==> src/rtl/branch_redirect_ctrl.sv <==
// Front-end recovery sequencer: detects branch mispredicts in EX, issues a redirect
// PC to fetch over a valid/ready handshake, then flushes IF/ID and stalls EX.
module branch_redirect_ctrl #(
   parameter int              XLEN         = 32,
   parameter int              FLUSH_CYCLES = 2,
   parameter logic [XLEN-1:0] RESET_PC     = {XLEN{1'b0}}
) (
   input  logic            clk_in,
   input  logic            rst_in,
   input  logic            ex_valid_in,
   input  logic [4:0]      ex_opcode_6_to_2_in,
   input  logic [XLEN-1:0] ex_pc_in,
   input  logic [XLEN-1:0] ex_target_in,
   input  logic            ex_branch_taken_in,
   input  logic            ex_pred_taken_in,
   input  logic            redirect_ready_in,
   output logic            redirect_valid_out,
   output logic [XLEN-1:0] redirect_pc_out,
   output logic            flush_out,
   output logic            stall_out,
   output logic [15:0]     branch_count_out,
   output logic [15:0]     mispredict_count_out
);

   localparam int              CW        = (FLUSH_CYCLES > 1) ? $clog2(FLUSH_CYCLES) : 1;
   localparam logic [CW-1:0]   CNT_ONE   = CW'(1);
   localparam logic [CW-1:0]   CNT_LOAD  = CW'(FLUSH_CYCLES - 1);
   localparam logic [XLEN-1:0] PC_STEP   = XLEN'(4);
   localparam logic [XLEN-1:0] TGT_MASK  = ~(XLEN'(1));
   localparam logic [15:0]     CNT_MAX   = 16'hFFFF;
   localparam logic [4:0]      OP_JAL    = 5'b11011;
   localparam logic [4:0]      OP_JALR   = 5'b11001;
   localparam logic [4:0]      OP_BRANCH = 5'b11000;

   typedef enum logic [1:0] {
      ST_IDLE  = 2'd0,
      ST_REQ   = 2'd1,
      ST_DRAIN = 2'd2
   } state_t;

   state_t          state_q, state_d;
   logic [CW-1:0]   cnt_q, cnt_d;
   logic [XLEN-1:0] redirect_pc_q, redirect_pc_d;
   logic            redirect_valid_q, redirect_valid_d;
   logic            flush_q, flush_d;
   logic            stall_q, stall_d;
   logic [15:0]     branch_count_q, branch_count_d;
   logic [15:0]     mispredict_count_q, mispredict_count_d;

   logic            is_ctrl_s;
   logic            actual_s;
   logic            mispredict_s;
   logic [XLEN-1:0] target_s;

   // Resolution decode; JALR always redirects because fetch cannot predict its target.
   always_comb begin
      is_ctrl_s    = (ex_opcode_6_to_2_in == OP_JAL) ||
                     (ex_opcode_6_to_2_in == OP_JALR) ||
                     (ex_opcode_6_to_2_in == OP_BRANCH);
      actual_s     = is_ctrl_s & ex_branch_taken_in;
      mispredict_s = ex_valid_in &
                     ((actual_s != ex_pred_taken_in) || (ex_opcode_6_to_2_in == OP_JALR));
      if (actual_s) begin
         target_s = ex_target_in & TGT_MASK;
      end else begin
         target_s = ex_pc_in + PC_STEP;
      end
   end

   // State register and all registered outputs.
   always_ff @(posedge clk_in or posedge rst_in) begin
      if (rst_in) begin
         state_q            <= ST_IDLE;
         cnt_q              <= {CW{1'b0}};
         redirect_pc_q      <= RESET_PC;
         redirect_valid_q   <= 1'b0;
         flush_q            <= 1'b0;
         stall_q            <= 1'b0;
         branch_count_q     <= 16'h0000;
         mispredict_count_q <= 16'h0000;
      end else begin
         state_q            <= state_d;
         cnt_q              <= cnt_d;
         redirect_pc_q      <= redirect_pc_d;
         redirect_valid_q   <= redirect_valid_d;
         flush_q            <= flush_d;
         stall_q            <= stall_d;
         branch_count_q     <= branch_count_d;
         mispredict_count_q <= mispredict_count_d;
      end
   end

   // Next state; ex_* are only looked at in IDLE since EX is frozen elsewhere.
   always_comb begin
      state_d            = state_q;
      cnt_d              = cnt_q;
      redirect_pc_d      = redirect_pc_q;
      branch_count_d     = branch_count_q;
      mispredict_count_d = mispredict_count_q;
      case (state_q)
         ST_IDLE: begin
            if (ex_valid_in && is_ctrl_s && (branch_count_q != CNT_MAX)) begin
               branch_count_d = branch_count_q + 16'd1;
            end else begin
               branch_count_d = branch_count_q;
            end
            if (mispredict_s && (mispredict_count_q != CNT_MAX)) begin
               mispredict_count_d = mispredict_count_q + 16'd1;
            end else begin
               mispredict_count_d = mispredict_count_q;
            end
            if (mispredict_s) begin
               state_d       = ST_REQ;
               redirect_pc_d = target_s;
            end else begin
               state_d       = ST_IDLE;
            end
         end
         ST_REQ: begin
            if (redirect_ready_in && (FLUSH_CYCLES > 1)) begin
               state_d = ST_DRAIN;
               cnt_d   = CNT_LOAD;
            end else if (redirect_ready_in) begin
               state_d = ST_IDLE;
            end else begin
               state_d = ST_REQ;
            end
         end
         ST_DRAIN: begin
            if (cnt_q == CNT_ONE) begin
               state_d = ST_IDLE;
            end else begin
               cnt_d   = cnt_q - CNT_ONE;
            end
         end
         default: begin
            state_d = ST_IDLE;
         end
      endcase
   end

   // Outputs are decoded from the next state so they leave the flops aligned with it.
   always_comb begin
      redirect_valid_d = 1'b0;
      flush_d          = 1'b0;
      stall_d          = 1'b0;
      case (state_d)
         ST_REQ: begin
            redirect_valid_d = 1'b1;
            flush_d          = 1'b1;
            stall_d          = 1'b1;
         end
         ST_DRAIN: begin
            flush_d          = 1'b1;
            stall_d          = 1'b1;
         end
         default: begin
            redirect_valid_d = 1'b0;
         end
      endcase
   end

   assign redirect_valid_out   = redirect_valid_q;
   assign redirect_pc_out      = redirect_pc_q;
   assign flush_out            = flush_q;
   assign stall_out            = stall_q;
   assign branch_count_out     = branch_count_q;
   assign mispredict_count_out = mispredict_count_q;

endmodule
==> config.mk <==
export PLATFORM = ihp-sg13g2
export DESIGN_NAME = branch_redirect_ctrl
export DESIGN_NICKNAME = d
export VERILOG_FILES = /design/src/rtl/branch_redirect_ctrl.sv
export SDC_FILE = /design/constraint.sdc
export NUM_CORES = 1
export LEC_CHECK = 0
export BUFFER_PORTS_ARGS = -buffer_cell sg13g2_buf_2
export CELL_PAD_IN_SITES_DETAIL_PLACEMENT = 1
export CELL_PAD_IN_SITES_GLOBAL_PLACEMENT = 1
export CORE_MARGIN = 30
export CORE_UTILIZATION = 40
export DETAILED_ROUTE_END_ITERATION = 12
export PLACE_DENSITY_LB_ADDON = 0.1
export SLEW_MARGIN = 15
export SYNTH_ARGS = -nofsm -noshare
export SYNTH_HDL_FRONTEND = slang
export SYNTH_SLANG_ARGS = --single-unit
==> constraint.sdc <==
create_clock -name clk_in -period 2.1 [get_ports clk_in]
set_input_delay 0.42 -clock clk_in [delete_from_list [all_inputs] [get_ports clk_in]]
set_output_delay 0.42 -clock clk_in [all_outputs]
set_load 0.005 [all_outputs]
; Yosys cells after proc, flatten, opt, wreduce, memory -nomap -nowiden
; Index checks and enable logic that the tools add are counted.
[classes]
bitwise_logic = 2
muxes = 10
reduce_logical = 13
n_addsub = 4
n_eq_ne = 11
[ops]
columns = operator, count
row1 = $add 16x1->16 const B, 2
row2 = $add 32x3->32 const B, 1
row3 = $mux 32, 1
row4 = $ne 16x16->1 const B, 2
row5 = $eq 5x5->1 const B, 3
row6 = $reduce_and 2->1, 4
row7 = $pmux 2 s3, 1
row8 = $mux 1, 5
row9 = $eq 2x1->1 const B, 2
row10 = $eq 2x2->1 const B, 2
row11 = $mux 2, 2
row12 = $logic_and 1x1->1, 3
row13 = $logic_or 1x1->1, 3
row14 = $and 1x1->1, 2
row15 = $logic_not 2->1, 1
row16 = $ne 2x2->1 const B, 1
row17 = $pmux 1 s2, 1
row18 = $reduce_bool 2->1, 1
row19 = $reduce_or 2->1, 1
row20 = $ne 1x1->1, 1
row21 = $sub 1x1->1 const B, 1
[totals]
input_bits = 75
regBits = 69

; Depth between registers and ports, before layout
; Gate-level depths: netlist of the first run.
[depth]
ltp_word = 12
mapped_depth = 10
depth_no_buf = 6

; Worst setup path after synthesis of the first run
; Ideal clock, no wire load.
[synth_timing]
path_type = in2reg
startpoint = input port ex_pc_in[5]
endpoint = register redirect_pc_q[31] (netlist: redirect_pc_out[31])
setup_ns = 0.128
path_buffers = 3
required_time_ns = 1.972
setup_slack_ns = 0.551
arrival_time_ns = 1.422
cell_stages = 9
path_cell_list = and4_1 > buf_8 > and3_1 > buf_8 > and4_1 > buf_8 > nand4_1 > xor2_1 > o21ai_1
[synth_between]
elab_chain_len = 2
[synth_lines]
columns = item, line
row1 = from (decl), 12  ; input logic [XLEN-1:0] ex_pc_in,
row2 = $add 32x3->32, 66  ; target_s = ex_pc_in + PC_STEP;
row3 = $mux 32, 63  ; if (actual_s) begin
row4 = to (signal assigned), 84  ; redirect_pc_q <= redirect_pc_d;
row5 = to (decl), 43  ; logic [XLEN-1:0] redirect_pc_q, redirect_pc_d;
; No other way between the ends.
; A chain may end at the register's enable or synchronous reset.

; Final worst setup path of the first run
[layout_timing]
startpoint = input port ex_pc_in[3]
endpoint = register redirect_pc_q[21] (netlist: redirect_pc_out[21])
; The elaborated chain is that of the path after synthesis.

==> qor.csv, run 1 <==
stage,metric,value,unit
cells_and_area,Nets,667,
worst_setup_path,CP cell instances,buf_2 > and4_1 > nand3_1 > buf_1 > nor4_1 > xor2_1 > nor2_1 > o21ai_1,
power_and_ir_drop,Clock power frac,25.7,%
synth,Unique masters post-synth,33,
global_routing,GRT Overall Usage,6.674,%
sta,RSZ-0062 raised after global routing,false,
worst_setup_path,"critical path fanouts, max",7,
synth,post-synth top area share,47.69,%
route,First DRT Iteration DRCs,118,
worst_setup_path,CP Data Arrival Time,1670,ps
global_routing,grt total ovfl,0,
floorplan,Die Wd,192.2,um
synth,top post-synthesis cells by count,"68 x dfrbpq_1, 43 x o21ai_1, 41 x nand2_1",
worst_setup_path,slowest cell on the critical path,nand3_1,
power_and_ir_drop,Leak,499.1,nW
route,DR vias,3350,
global_routing,Metal4 usage in global routing,0,%
outcome,failing checks,max-fanout violations,
synth,syn avg cell area,16.75,um^2
clock_tree,"Clk Latency, worst-skew pair",330,ps
synth,flip-flop and latch count after synthesis,68,
clock_tree,number of CTS-inserted buffers,17,
synth,"Seq/Total Area, Yosys",47.69,%
route,antenna-violating nets left,0,
synth,"Warnings, synthesis",1,
outcome,status,"complete, but fails checks",
cells_and_area,Filler cells,1196,
synth,top post-synthesis cells by area,"dfrbpq_1 48%, xnor2_1 6.9%, o21ai_1 5.6%",
placed_design,HPWL after detailed placement,15450,um
cells_and_area,fin util,51.65,%
clock_tree,clock net sink count,68,
placed_design,port bufs,140,
sta,clk_skew,5.503,ps
cells_and_area,"Design Area, Final",8731,um^2
route,DR pass1 iterations,4,
floorplan,core area,16900,um^2
global_routing,initial antenna violation count,0,
synth,most common cell in the netlist,dfrbpq_1,
cells_and_area,ANT cells,0,
clock_tree,clock buffer depth,2,
sta,final hold viol count,0,
worst_setup_path,critical path startpoint category,input pin,
floorplan,Starting Density,41.33,%
synth,Syn Std Cell Area,6985,um^2
sta,total negative slack,0,ps
placed_design,DP Area,8274,um^2
route,DRC violations left,0,
global_routing,first-pass GRT wire length,26800,um
floorplan,Die H,192.2,um
sta,fin crit period,1469,ps
power_and_ir_drop,power per cell area,434.7,nW/um^2
clock_tree,H-tree levels,4,
route,Metal4 wire len,59,um
sta,Finish-stage setup viols,0,
synth,Synth Instances,417,
route,DR vias/cell,5.565,
route,wire per inst,30.55,um
run,Max-Cap Viols,0,
power_and_ir_drop,Reg power frac,58.4,%
worst_setup_path,Crit path buffers/inverters,2,
synth,Synth Flop Type,dfrbpq_1,
sta,"Slew Viols, Final",0,
clock_tree,clock root buffer master,buf_4,
sta,max-fanout violation count,1,
worst_setup_path,CP required,2310,ps
route,Metal3 routed WL,8458,um
floorplan,I/O pin cnt,142,
worst_setup_path,CP peak stage delay,290,ps
worst_setup_path,critical path endpoint category,flop,
route,DRT Metal2 WL,9872,um
power_and_ir_drop,P_sw,0.0007951,W
synth,Post-Syn Nets,492,
clock_tree,hold_buf cts,0,
cells_and_area,layout cell share with drive strength beyond 1,27.74,%
power_and_ir_drop,Comb power frac,15.9,%
clock_tree,"Gates resized, CTS repair",0,
sta,Final period util,69.95,%
sta,Fmax achieved,680.7,MHz
route,Total Wirelength,18390,um
floorplan,# Taps,0,
global_routing,Metal3 usage,11.06,%
cells_and_area,Syn-to-layout area delta,24.99,%
synth,"area leader, netlist",dfrbpq_1,
placed_design,GP Congestion,0.5576,
worst_setup_path,critical path type,input pin to flop,
global_routing,largest net degree at the start of global routing,17,
global_routing,global routing's busiest layer,Metal2,
floorplan,Die ar.,36920,um^2
global_routing,vias in the first global route,3710,
clock_tree,setup repair bufs after CTS,0,
floorplan,Rows,34,
power_and_ir_drop,VDD IR max,4686,uV
power_and_ir_drop,switch share,20.95,%
clock_tree,CTS tree,done,
sta,actual slew at the worst max-slew pin,308.5,ps
worst_hold_path,Hold Path Class,input pin to flop,
clock_tree,Clock transition at path regs,40,ps
worst_setup_path,"CP delay by family, top",simple AND/OR/NAND/NOR gates,
sta,slew margin rel.,87.70,%
power_and_ir_drop,Int Pwr,0.003000,W
global_routing,Metal2 global-route usage,16.16,%
path summary, 6_finish.rpt:
check                                     from                   end  slack, ps  cells past startpoint
max                                ex_pc_in[3]   redirect_pc_out[21]        630                      8
min                                ex_pc_in[0]    redirect_pc_out[0]        260                      3
max reg2reg                branch_count_out[3]  branch_count_out[11]        640                      6
min reg2reg                 redirect_pc_out[4]    redirect_pc_out[4]        280                      2
max in group asynchronous               rst_in   redirect_pc_out[30]       1230                      4
min in group asynchronous               rst_in   branch_count_out[2]        350                      2
flip-flops by register name (all words and copies together) (netlist names):
name	flops
redirect_pc_out	32
branch_count_out	16
mispredict_count_out	16
state_q	2
cnt_q	1
stall_out	1
worst register-to-register path, delay by kind of cell (launching register included):
family	cells	stage delay (ps)
DFF	1	230
and+or+nand+nor	4	690
xor gates and xnor gates	1	90
AOI/OAI and AO/OA	1	330
cells in the final DEF (no fill, tap or decap), types with 6 or more instances in the layout:
master,instances
xnor2_1,33
and3_1,8
o21ai_1,43
nand2_1,41
and4_1,6
mux2_1,14
buf_2,145
nand4_1,15
xor2_1,20
buf_8,16
a21oi_1,19
nor2_1,33
nand3_1,20
or2_1,6
buf_1,37
inv_1,25
and2_1,8
dfrbpq_1,68
nand2b_1,9
cells by family (layout without fill, tap and decap cells):
group | count (synthesis) | count (layout) | synth area share [%]
buffers and inverters | 39 | 224 | 5.247
xor gates and xnor gates | 53 | 53 | 11.01
DFF | 68 | 68 | 47.69
muxes | 14 | 14 | 3.636
AOI/OAI and AO/OA | 73 | 73 | 9.946
and+or+nand+nor | 170 | 170 | 22.47
metrics by stage:
step                      setup slack [ps]  hold slack, ps  cells  power, W
final                                631.0           261.8    602  0.003796
after global routing                 458.4           234.3    602  0.003975
after CTS                            600.4           251.2    602  0.003853
after detailed placement             269.0           277.6    573  0.002864
after global placement               285.2           271.5    573  0.002840
after floorplan                      284.5           268.3    417  0.002481
power by group through the flow:
stage / Clock [W] / Combinational, W / Sequential, W
after floorplan: 0 / 0.000262 / 0.00222
after global placement: 0 / 0.000612 / 0.00223
after detailed placement: 0 / 0.000628 / 0.00224
after CTS: 0.00100 / 0.000627 / 0.00222
after global routing: 0.00105 / 0.000675 / 0.00225
final: 0.000976 / 0.000602 / 0.00222
area by class of cell:
type	instances	area, um^2	share of cell area, %
flip-flops and latches	68	3331	38.15
multi-input cells	310	3288	37.66
repair buffers	182	1584	18.14
clock buffers	17	391.9	4.489
inverters	13	70.76	0.8105
clock inverters	12	65.32	0.7481
layer usage:
layer | part of all wire [%] | up-vias
Metal1 | - | 1850
Metal2 | 54 | 1486
Metal3 | 46 | 14
Metal4 | 0.32 | 0
Metal5 | 0 | -
Note: power is estimated with default switching activity, not from simulation.
==> run 2: changes to the inputs <==
--- a/config.mk
+++ b/config.mk
@@ -9,7 +9,7 @@
 export CELL_PAD_IN_SITES_DETAIL_PLACEMENT = 1
 export CELL_PAD_IN_SITES_GLOBAL_PLACEMENT = 1
 export CORE_MARGIN = 30
-export CORE_UTILIZATION = 40
+export CORE_UTILIZATION = 36
 export DETAILED_ROUTE_END_ITERATION = 12
 export PLACE_DENSITY_LB_ADDON = 0.1
 export SLEW_MARGIN = 15
==> constraint.sdc (replaced) <==
create_clock -name clk_in -period 1.2 [get_ports clk_in]
set_input_delay 0.24 -clock clk_in [delete_from_list [all_inputs] [get_ports clk_in]]
set_output_delay 0.24 -clock clk_in [all_outputs]
set_load 0.005 [all_outputs]
==> qor.csv, run 2 (same netlist as run 1, synthesis figures left out) <==
stage,metric,value,unit,change
route,DRC violations left,0,,unchanged
cells_and_area,Filler cells,1294,,was 1196
worst_setup_path,critical path endpoint category,flop,,unchanged
floorplan,Die Wd,199.3,um,was 192.2 um
clock_tree,H-tree levels,4,,unchanged
worst_hold_path,Hold Path Class,input pin to flop,,unchanged
placed_design,port bufs,140,,unchanged
route,First DRT Iteration DRCs,171,,was 118
route,DR vias/cell,5.455,,was 5.565
cells_and_area,"most common cell after layout, fill and taps aside",buf_2,,unchanged
sta,final hold viol count,0,,unchanged
worst_setup_path,critical path type,flop to flop,,was input pin to flop
clock_tree,Clock transition at path regs,30,ps,was 40 ps
clock_tree,"Clk Latency, worst-skew pair",300,ps,was 330 ps
global_routing,initial antenna violation count,0,,unchanged
sta,Finish-stage setup viols,14,,was 0
outcome,failing checks,"max-fanout violations, negative setup slack",,was max-fanout violations
sta,fin crit period,1292,ps,
clock_tree,clock net sink count,68,,unchanged
worst_setup_path,slowest cell on the critical path,dfrbpq_1,,was nand3_1
placed_design,DP Area,9154,um^2,was 8274 um^2
route,Total Wirelength,20210,um,was 18390 um
global_routing,vias in the first global route,4155,,was 3710
placed_design,GP Congestion,0.5580,,was 0.5576
clock_tree,clock root buffer master,buf_8,,was buf_4
sta,max-fanout violation count,1,,unchanged
global_routing,first-pass GRT wire length,29590,um,was 26800 um
sta,final worst slack,-92.20,ps,was 631.0 ps
worst_setup_path,CP cell instances,and3_1 > nand4_1 > buf_1 > o21ai_1 > buf_1 > nor2_2 > buf_2 > nand2_2 > xnor2_1,,was buf_2 > and4_1 > nand3_1 > buf_1 > nor4_1 > xor2_1 > nor2_1 > o21ai_1
floorplan,core area,18880,um^2,was 16900 um^2
sta,"Slew Viols, Final",0,,unchanged
power_and_ir_drop,Reg power frac,47.9,%,was 58.4%
worst_setup_path,CP required,1370,ps,was 2310 ps
cells_and_area,layout cell share with drive strength beyond 1,32.03,%,was 27.74%
worst_setup_path,CP peak stage delay,190,ps,was 290 ps
route,antenna-violating nets left,0,,unchanged
power_and_ir_drop,power per cell area,789.1,nW/um^2,was 434.7 nW/um^2
power_and_ir_drop,Leak,553.5,nW,was 499.1 nW
power_and_ir_drop,Clock power frac,36.1,%,was 25.7%
cells_and_area,most frequent cells in the layout,"157 x buf_2, 92 x buf_1, 63 x dfrbpq_1, 43 x o21ai_1, 38 x nand2_1",,"was 145 x buf_2, 68 x dfrbpq_1, 43 x o21ai_1, 41 x nand2_1, 37 x buf_1"
placed_design,setup slack at placement,-184.3,ps,was 269.0 ps
route,DRT Metal2 WL,11150,um,was 9872 um
sta,RSZ-0062 raised after global routing,true,,was false
floorplan,Starting Density,37.00,%,was 41.33%
global_routing,GRT Overall Usage,6.767,%,was 6.674%
run,Max-Cap Viols,0,,unchanged
outcome,status,"complete, but fails checks",,unchanged
sta,slew margin rel.,90.83,%,was 87.70%
power_and_ir_drop,switch share,20.36,%,was 20.95%
route,Metal3 routed WL,8893,um,was 8458 um
worst_setup_path,CP Data Arrival Time,1460,ps,was 1670 ps
clock_tree,clock buffer depth,2,,unchanged
worst_setup_path,critical path startpoint category,flop,,was input pin
cells_and_area,Nets,755,,was 667
cells_and_area,fin util,53.64,%,was 51.65%
placed_design,HPWL after detailed placement,16640,um,was 15450 um
worst_setup_path,CP most frequent cell,buf_1,,
route,DR vias,3764,,was 3350
clock_tree,hold_buf cts,0,,unchanged
cells_and_area,max reg flops,32,,unchanged
power_and_ir_drop,Comb power frac,16.0,%,was 15.9%
clock_tree,number of CTS-inserted buffers,17,,unchanged
power_and_ir_drop,Int Pwr,0.006363,W,was 0.003000 W
cells_and_area,ANT cells,0,,unchanged
floorplan,# Taps,0,,unchanged
sta,actual slew at the worst max-slew pin,230.0,ps,was 308.5 ps
floorplan,Rows,36,,was 34
sta,Fmax achieved,773.9,MHz,
sta,clk_skew,20.98,ps,was 5.503 ps
floorplan,Die H,199.3,um,was 192.2 um
clock_tree,CTS tree,done,,unchanged
route,wire per inst,29.29,um,was 30.55 um
cells_and_area,Syn-to-layout area delta,44.96,%,was 24.99%
route,Top Layer Used,Metal4,,unchanged
cells_and_area,"Design Area, Final",10130,um^2,was 8731 um^2
global_routing,largest net degree at the start of global routing,17,,unchanged
power_and_ir_drop,VDD IR max,24660,uV,was 4686 uV
global_routing,grt total ovfl,0,,unchanged
floorplan,I/O pin cnt,142,,unchanged
floorplan,Die ar.,39720,um^2,was 36920 um^2
route,DR pass1 iterations,4,,unchanged
sta,Final period util,107.7,%,
worst_setup_path,"critical path fanouts, max",3,,was 7
power_and_ir_drop,P_sw,0.001626,W,was 0.0007951 W
route,Metal4 wire len,167,um,was 59 um
==> run 2: cell count changes in the layout (fill, tap and decap cells not counted), moves of 3 or more <==
cell / delta
buf_1: +55
buf_16: +16
buf_2: +12
buf_4: +6
dfrbpq_1: -5
dfrbpq_2: +5
nor4_1: -4
nor4_2: +4
nand2_1: -3
nand2_2: +3
==> run 2: critical path: cells and delay by family (launching register included) <==
kind | cells | cell delay [ps]
and+or+nand+nor | 4 | 420
buffers and inverters | 3 | 320
DFF | 1 | 190
AOI/OAI and AO/OA | 1 | 140
xor gates and xnor gates | 1 | 80
==> run 2: cell type report <==
class / count / area (um^2) / area share [%]
Sequential cell: 68 / 3340 / 32.99
Clock buffer: 17 / 749.3 / 7.400
Clock inverter: 12 / 65.32 / 0.6450
Inverter: 13 / 72.58 / 0.7167
Timing Repair Buffer: 270 / 2524 / 24.92
Multi-Input combinational cell: 310 / 3375 / 33.33
==> run 2: layer usage <==
layer | GRT usage (%) | vias to the layer above
Metal2 | 16.95 | 1706
Metal1 | - | 2020
Metal3 | 10.77 | 38
Metal4 | 0 | 0
Metal5 | 0 | -
==> run 2: metrics by stage <==
stage,power [W],std cells,TNS [ps],hold slack (ps)
after floorplan,0.004364,417,-452.7,267.1
after global placement,0.005104,649,-5776,270.9
after detailed placement,0.005147,649,-6841,275.0
after CTS,0.008071,679,-8.744,116.7
after global routing,0.008332,690,-2011,92.25
final,0.007990,690,-578.1,130.3
==> run 2: path summary, 6_finish.rpt <==
check | slack, ps | to | from | cells past startpoint
hold / removal | 130 | redirect_pc_out[0] | ex_pc_in[0] | 3
setup reg to reg | -90 | branch_count_out[9] | branch_count_out[0] | 9
min in group asynchronous | 210 | mispredict_count_out[11] | rst_in | 2
max in group asynchronous | 620 | redirect_pc_out[15] | rst_in | 4
hold reg to reg | 280 | branch_count_out[7] | branch_count_out[7] | 1
setup / recovery | -90 | branch_count_out[9] | branch_count_out[0] | 9
==> run 2: power by group through the flow <==
stage               clock, W  sequential (W)  combinational (W)
floorplan                  0         0.00388           0.000486
global placement           0         0.00384            0.00127
detailed placement         0         0.00385            0.00129
CTS                  0.00293         0.00383            0.00131
global route         0.00304         0.00386            0.00143
finish               0.00288         0.00383            0.00128
==> run 2: timing repair <==
action / 4_1_cts / 5_1_grt
setup buffers: 1 / 11
resized for setup: 3 / 17
setup endpoints to repair: 6 / 28
pin swaps: 4 / 17
==> run 3: changes to the inputs <==
--- a/config.mk
+++ b/config.mk
@@ -9,7 +9,7 @@
 export CELL_PAD_IN_SITES_DETAIL_PLACEMENT = 1
 export CELL_PAD_IN_SITES_GLOBAL_PLACEMENT = 1
 export CORE_MARGIN = 30
-export CORE_UTILIZATION = 36
+export CORE_UTILIZATION = 30
 export DETAILED_ROUTE_END_ITERATION = 12
 export PLACE_DENSITY_LB_ADDON = 0.1
 export SLEW_MARGIN = 15
==> qor.csv, run 3 (same netlist as run 1, synthesis figures left out) <==
stage,metric,value,unit,change
outcome,status,"complete, but fails checks",,unchanged
outcome,failing checks,max-fanout violations,,"was max-fanout violations, negative setup slack"
global_routing,initial antenna violation count,0,,unchanged
sta,fin crit period,1176,ps,was 1292 ps
sta,max-fanout violation count,1,,unchanged
power_and_ir_drop,Reg power frac,47.8,%,was 47.9%
floorplan,Die H,212.6,um,was 199.3 um
global_routing,global routing's busiest layer,Metal2,,unchanged
route,Metal3 routed WL,9708,um,was 8893 um
worst_setup_path,"CP delay by family, top",simple AND/OR/NAND/NOR gates,,unchanged
global_routing,Metal3 usage,10.49,%,was 10.77%
floorplan,# Taps,0,,unchanged
route,First DRT Iteration DRCs,107,,was 171
worst_setup_path,CP Data Arrival Time,1360,ps,was 1460 ps
global_routing,Metal2 global-route usage,13.87,%,was 16.95%
floorplan,core area,23010,um^2,was 18880 um^2
worst_setup_path,CP cell instances,and3_1 > nand4_1 > buf_2 > nor4_2 > and3_1 > mux2_1,,was and3_1 > nand4_1 > buf_1 > o21ai_1 > buf_1 > nor2_2 > buf_2 > nand2_2 > xnor2_1
clock_tree,clock net sink count,68,,unchanged
sta,hold_ws,121.7,ps,was 130.3 ps
power_and_ir_drop,Clock power frac,36.0,%,was 36.1%
power_and_ir_drop,Comb power frac,16.3,%,was 16.0%
worst_setup_path,CP most frequent cell,and3_1,,was buf_1
clock_tree,number of CTS-inserted buffers,17,,unchanged
sta,slew margin rel.,90.92,%,was 90.83%
sta,total negative slack,0,ps,was -578.1 ps
route,DRC violations left,0,,unchanged
clock_tree,hold_buf cts,0,,unchanged
clock_tree,"Clk Latency, worst-skew pair",300,ps,about the same
cells_and_area,Nets,760,,was 755
global_routing,grt total ovfl,0,,unchanged
cells_and_area,most frequent cells in the layout,"157 x buf_2, 96 x buf_1, 67 x dfrbpq_1, 43 x o21ai_1, 40 x nand2_1",,"was 157 x buf_2, 92 x buf_1, 63 x dfrbpq_1, 43 x o21ai_1, 38 x nand2_1"
power_and_ir_drop,VDD IR max,5706,uV,was 24660 uV
route,DR vias,3682,,was 3764
route,wire per inst,29.20,um,was 29.29 um
route,Metal4 wire len,46,um,was 167 um
worst_setup_path,Crit path buffers/inverters,1,,was 3
worst_setup_path,critical path type,flop to flop,,unchanged
route,DR vias/cell,5.298,,was 5.455
floorplan,Die Wd,212.6,um,was 199.3 um
sta,actual slew at the worst max-slew pin,227.6,ps,was 230.0 ps
placed_design,port bufs,140,,unchanged
sta,final hold viol count,0,,unchanged
clock_tree,clock buffer depth,2,,unchanged
global_routing,largest net degree at the start of global routing,17,,unchanged
cells_and_area,"most common cell after layout, fill and taps aside",buf_2,,unchanged
sta,"Slew Viols, Final",0,,unchanged
global_routing,GRT Overall Usage,6.017,%,was 6.767%
cells_and_area,multi-input logic area,3364,um^2,was 3375 um^2
cells_and_area,sequential cell area,3333,um^2,was 3340 um^2
cells_and_area,layout cell share with drive strength beyond 1,30.94,%,was 32.03%
power_and_ir_drop,switch share,20.34,%,was 20.36%
power_and_ir_drop,power per cell area,785.9,nW/um^2,was 789.1 nW/um^2
clock_tree,CTS tree,done,,unchanged
sta,clk_skew,3.396,ps,was 20.98 ps
route,antenna-violating nets left,0,,unchanged
worst_hold_path,Hold Path Class,input pin to flop,,unchanged
clock_tree,H-tree levels,4,,unchanged
sta,Finish-stage setup viols,0,,was 14
worst_setup_path,CP required,1380,ps,was 1370 ps
sta,RSZ-0062 raised after global routing,true,,unchanged
floorplan,Starting Density,30.36,%,was 37.00%
floorplan,Die ar.,45200,um^2,was 39720 um^2
run,Max-Cap Viols,0,,unchanged
worst_setup_path,critical path endpoint category,flop,,unchanged
worst_setup_path,critical path startpoint category,flop,,unchanged
power_and_ir_drop,Int Pwr,0.006375,W,was 0.006363 W
route,Total Wirelength,20300,um,was 20210 um
clock_tree,Clock transition at path regs,30,ps,about the same
global_routing,vias in the first global route,4186,,was 4155
route,DR pass1 iterations,4,,unchanged
placed_design,GP Congestion,0.5644,,was 0.5580
route,DRT Metal2 WL,10540,um,was 11150 um
worst_setup_path,"critical path fanouts, max",2,,was 3
worst_setup_path,slowest cell on the critical path,dfrbpq_1,,unchanged
sta,Final period util,98.00,%,was 107.7%
floorplan,I/O pin cnt,142,,unchanged
floorplan,Rows,40,,was 36
cells_and_area,max reg flops,32,,unchanged
sta,final worst slack,23.98,ps,was -92.20 ps
placed_design,setup slack at placement,-166.9,ps,was -184.3 ps
placed_design,HPWL after detailed placement,17030,um,was 16640 um
worst_setup_path,CP peak stage delay,180,ps,was 190 ps
global_routing,Metal4 usage in global routing,0,%,unchanged
cells_and_area,fin util,44.27,%,was 53.64%
cells_and_area,Filler cells,1636,,was 1294
cells_and_area,ANT cells,0,,unchanged
cells_and_area,Syn-to-layout area delta,45.79,%,was 44.96%
sta,Fmax achieved,850.3,MHz,was 773.9 MHz
global_routing,first-pass GRT wire length,29700,um,was 29590 um
clock_tree,clock root buffer master,buf_8,,unchanged
power_and_ir_drop,Leak,806.4,nW,was 553.5 nW
power_and_ir_drop,P_sw,0.001628,W,was 0.001626 W
## run 3: changes by cell type in the layout (fill, tap and decap cells not counted), sizes merged
cell | before | now
buf | 287 | 292
## run 3: final cells by class
cell class                 instances  area share, %
multi-input combinational        310          33.03
sequential                        68          32.73
timing repair buffer             275          25.51
clock buffer                      17          7.358
inverter                          13         0.7304
clock inverter                    12         0.6414
## run 3: final timing paths
path | depth (start not counted) | startpoint | slack [ps] | endpoint
setup / recovery | 6 | branch_count_out[4] | 20 | branch_count_out[14]
hold / removal | 2 | redirect_ready_in | 120 | state_q[0]
setup reg to reg | 6 | branch_count_out[4] | 20 | branch_count_out[14]
hold reg to reg | 2 | redirect_pc_out[4] | 280 | redirect_pc_out[4]
max in group asynchronous | 3 | rst_in | 660 | mispredict_count_out[4]
min in group asynchronous | 2 | rst_in | 240 | mispredict_count_out[14]
## run 3: worst register-to-register path, stage by stage, from the launching register on
cell and delay [ps]:
dfrbpq_1 180, and3_1 150, nand4_1 160, buf_2 120
nor4_2 130, and3_1 170, mux2_1 160
## run 3: power by group through the flow
stage | clock network, W | logic, W | registers (W)
floorplan | 0 | 0.000486 | 0.00388
global placement | 0 | 0.00132 | 0.00384
detailed placement | 0 | 0.00134 | 0.00385
CTS | 0.00294 | 0.00135 | 0.00383
global route | 0.00305 | 0.00146 | 0.00387
finish | 0.00288 | 0.00130 | 0.00382
## run 3: through the flow
step | power (W) | instance area [um^2] | instances
2_1_floorplan | 0.004364 | 7116 | 417
3_3_place_gp | 0.005162 | 9286 | 660
3_5_place_dp | 0.005194 | 9286 | 660
4_1_cts | 0.008120 | 10100 | 689
5_1_grt | 0.008376 | 10180 | 695
6_report | 0.008004 | 10180 | 695
## run 3: what timing repair did
item,in CTS,in global routing
pin swaps,3,16
setup buffers,0,7
gates cloned,0,0
resized for setup,2,9
setup endpoints to repair,4,29
## run 3: per-layer routing
layer | vias to the layer above | share of wire (%)
Metal1 | 2039 | -
Metal2 | 1633 | 52
Metal3 | 10 | 48
Metal4 | 0 | 0.23
Metal5 | - | 0
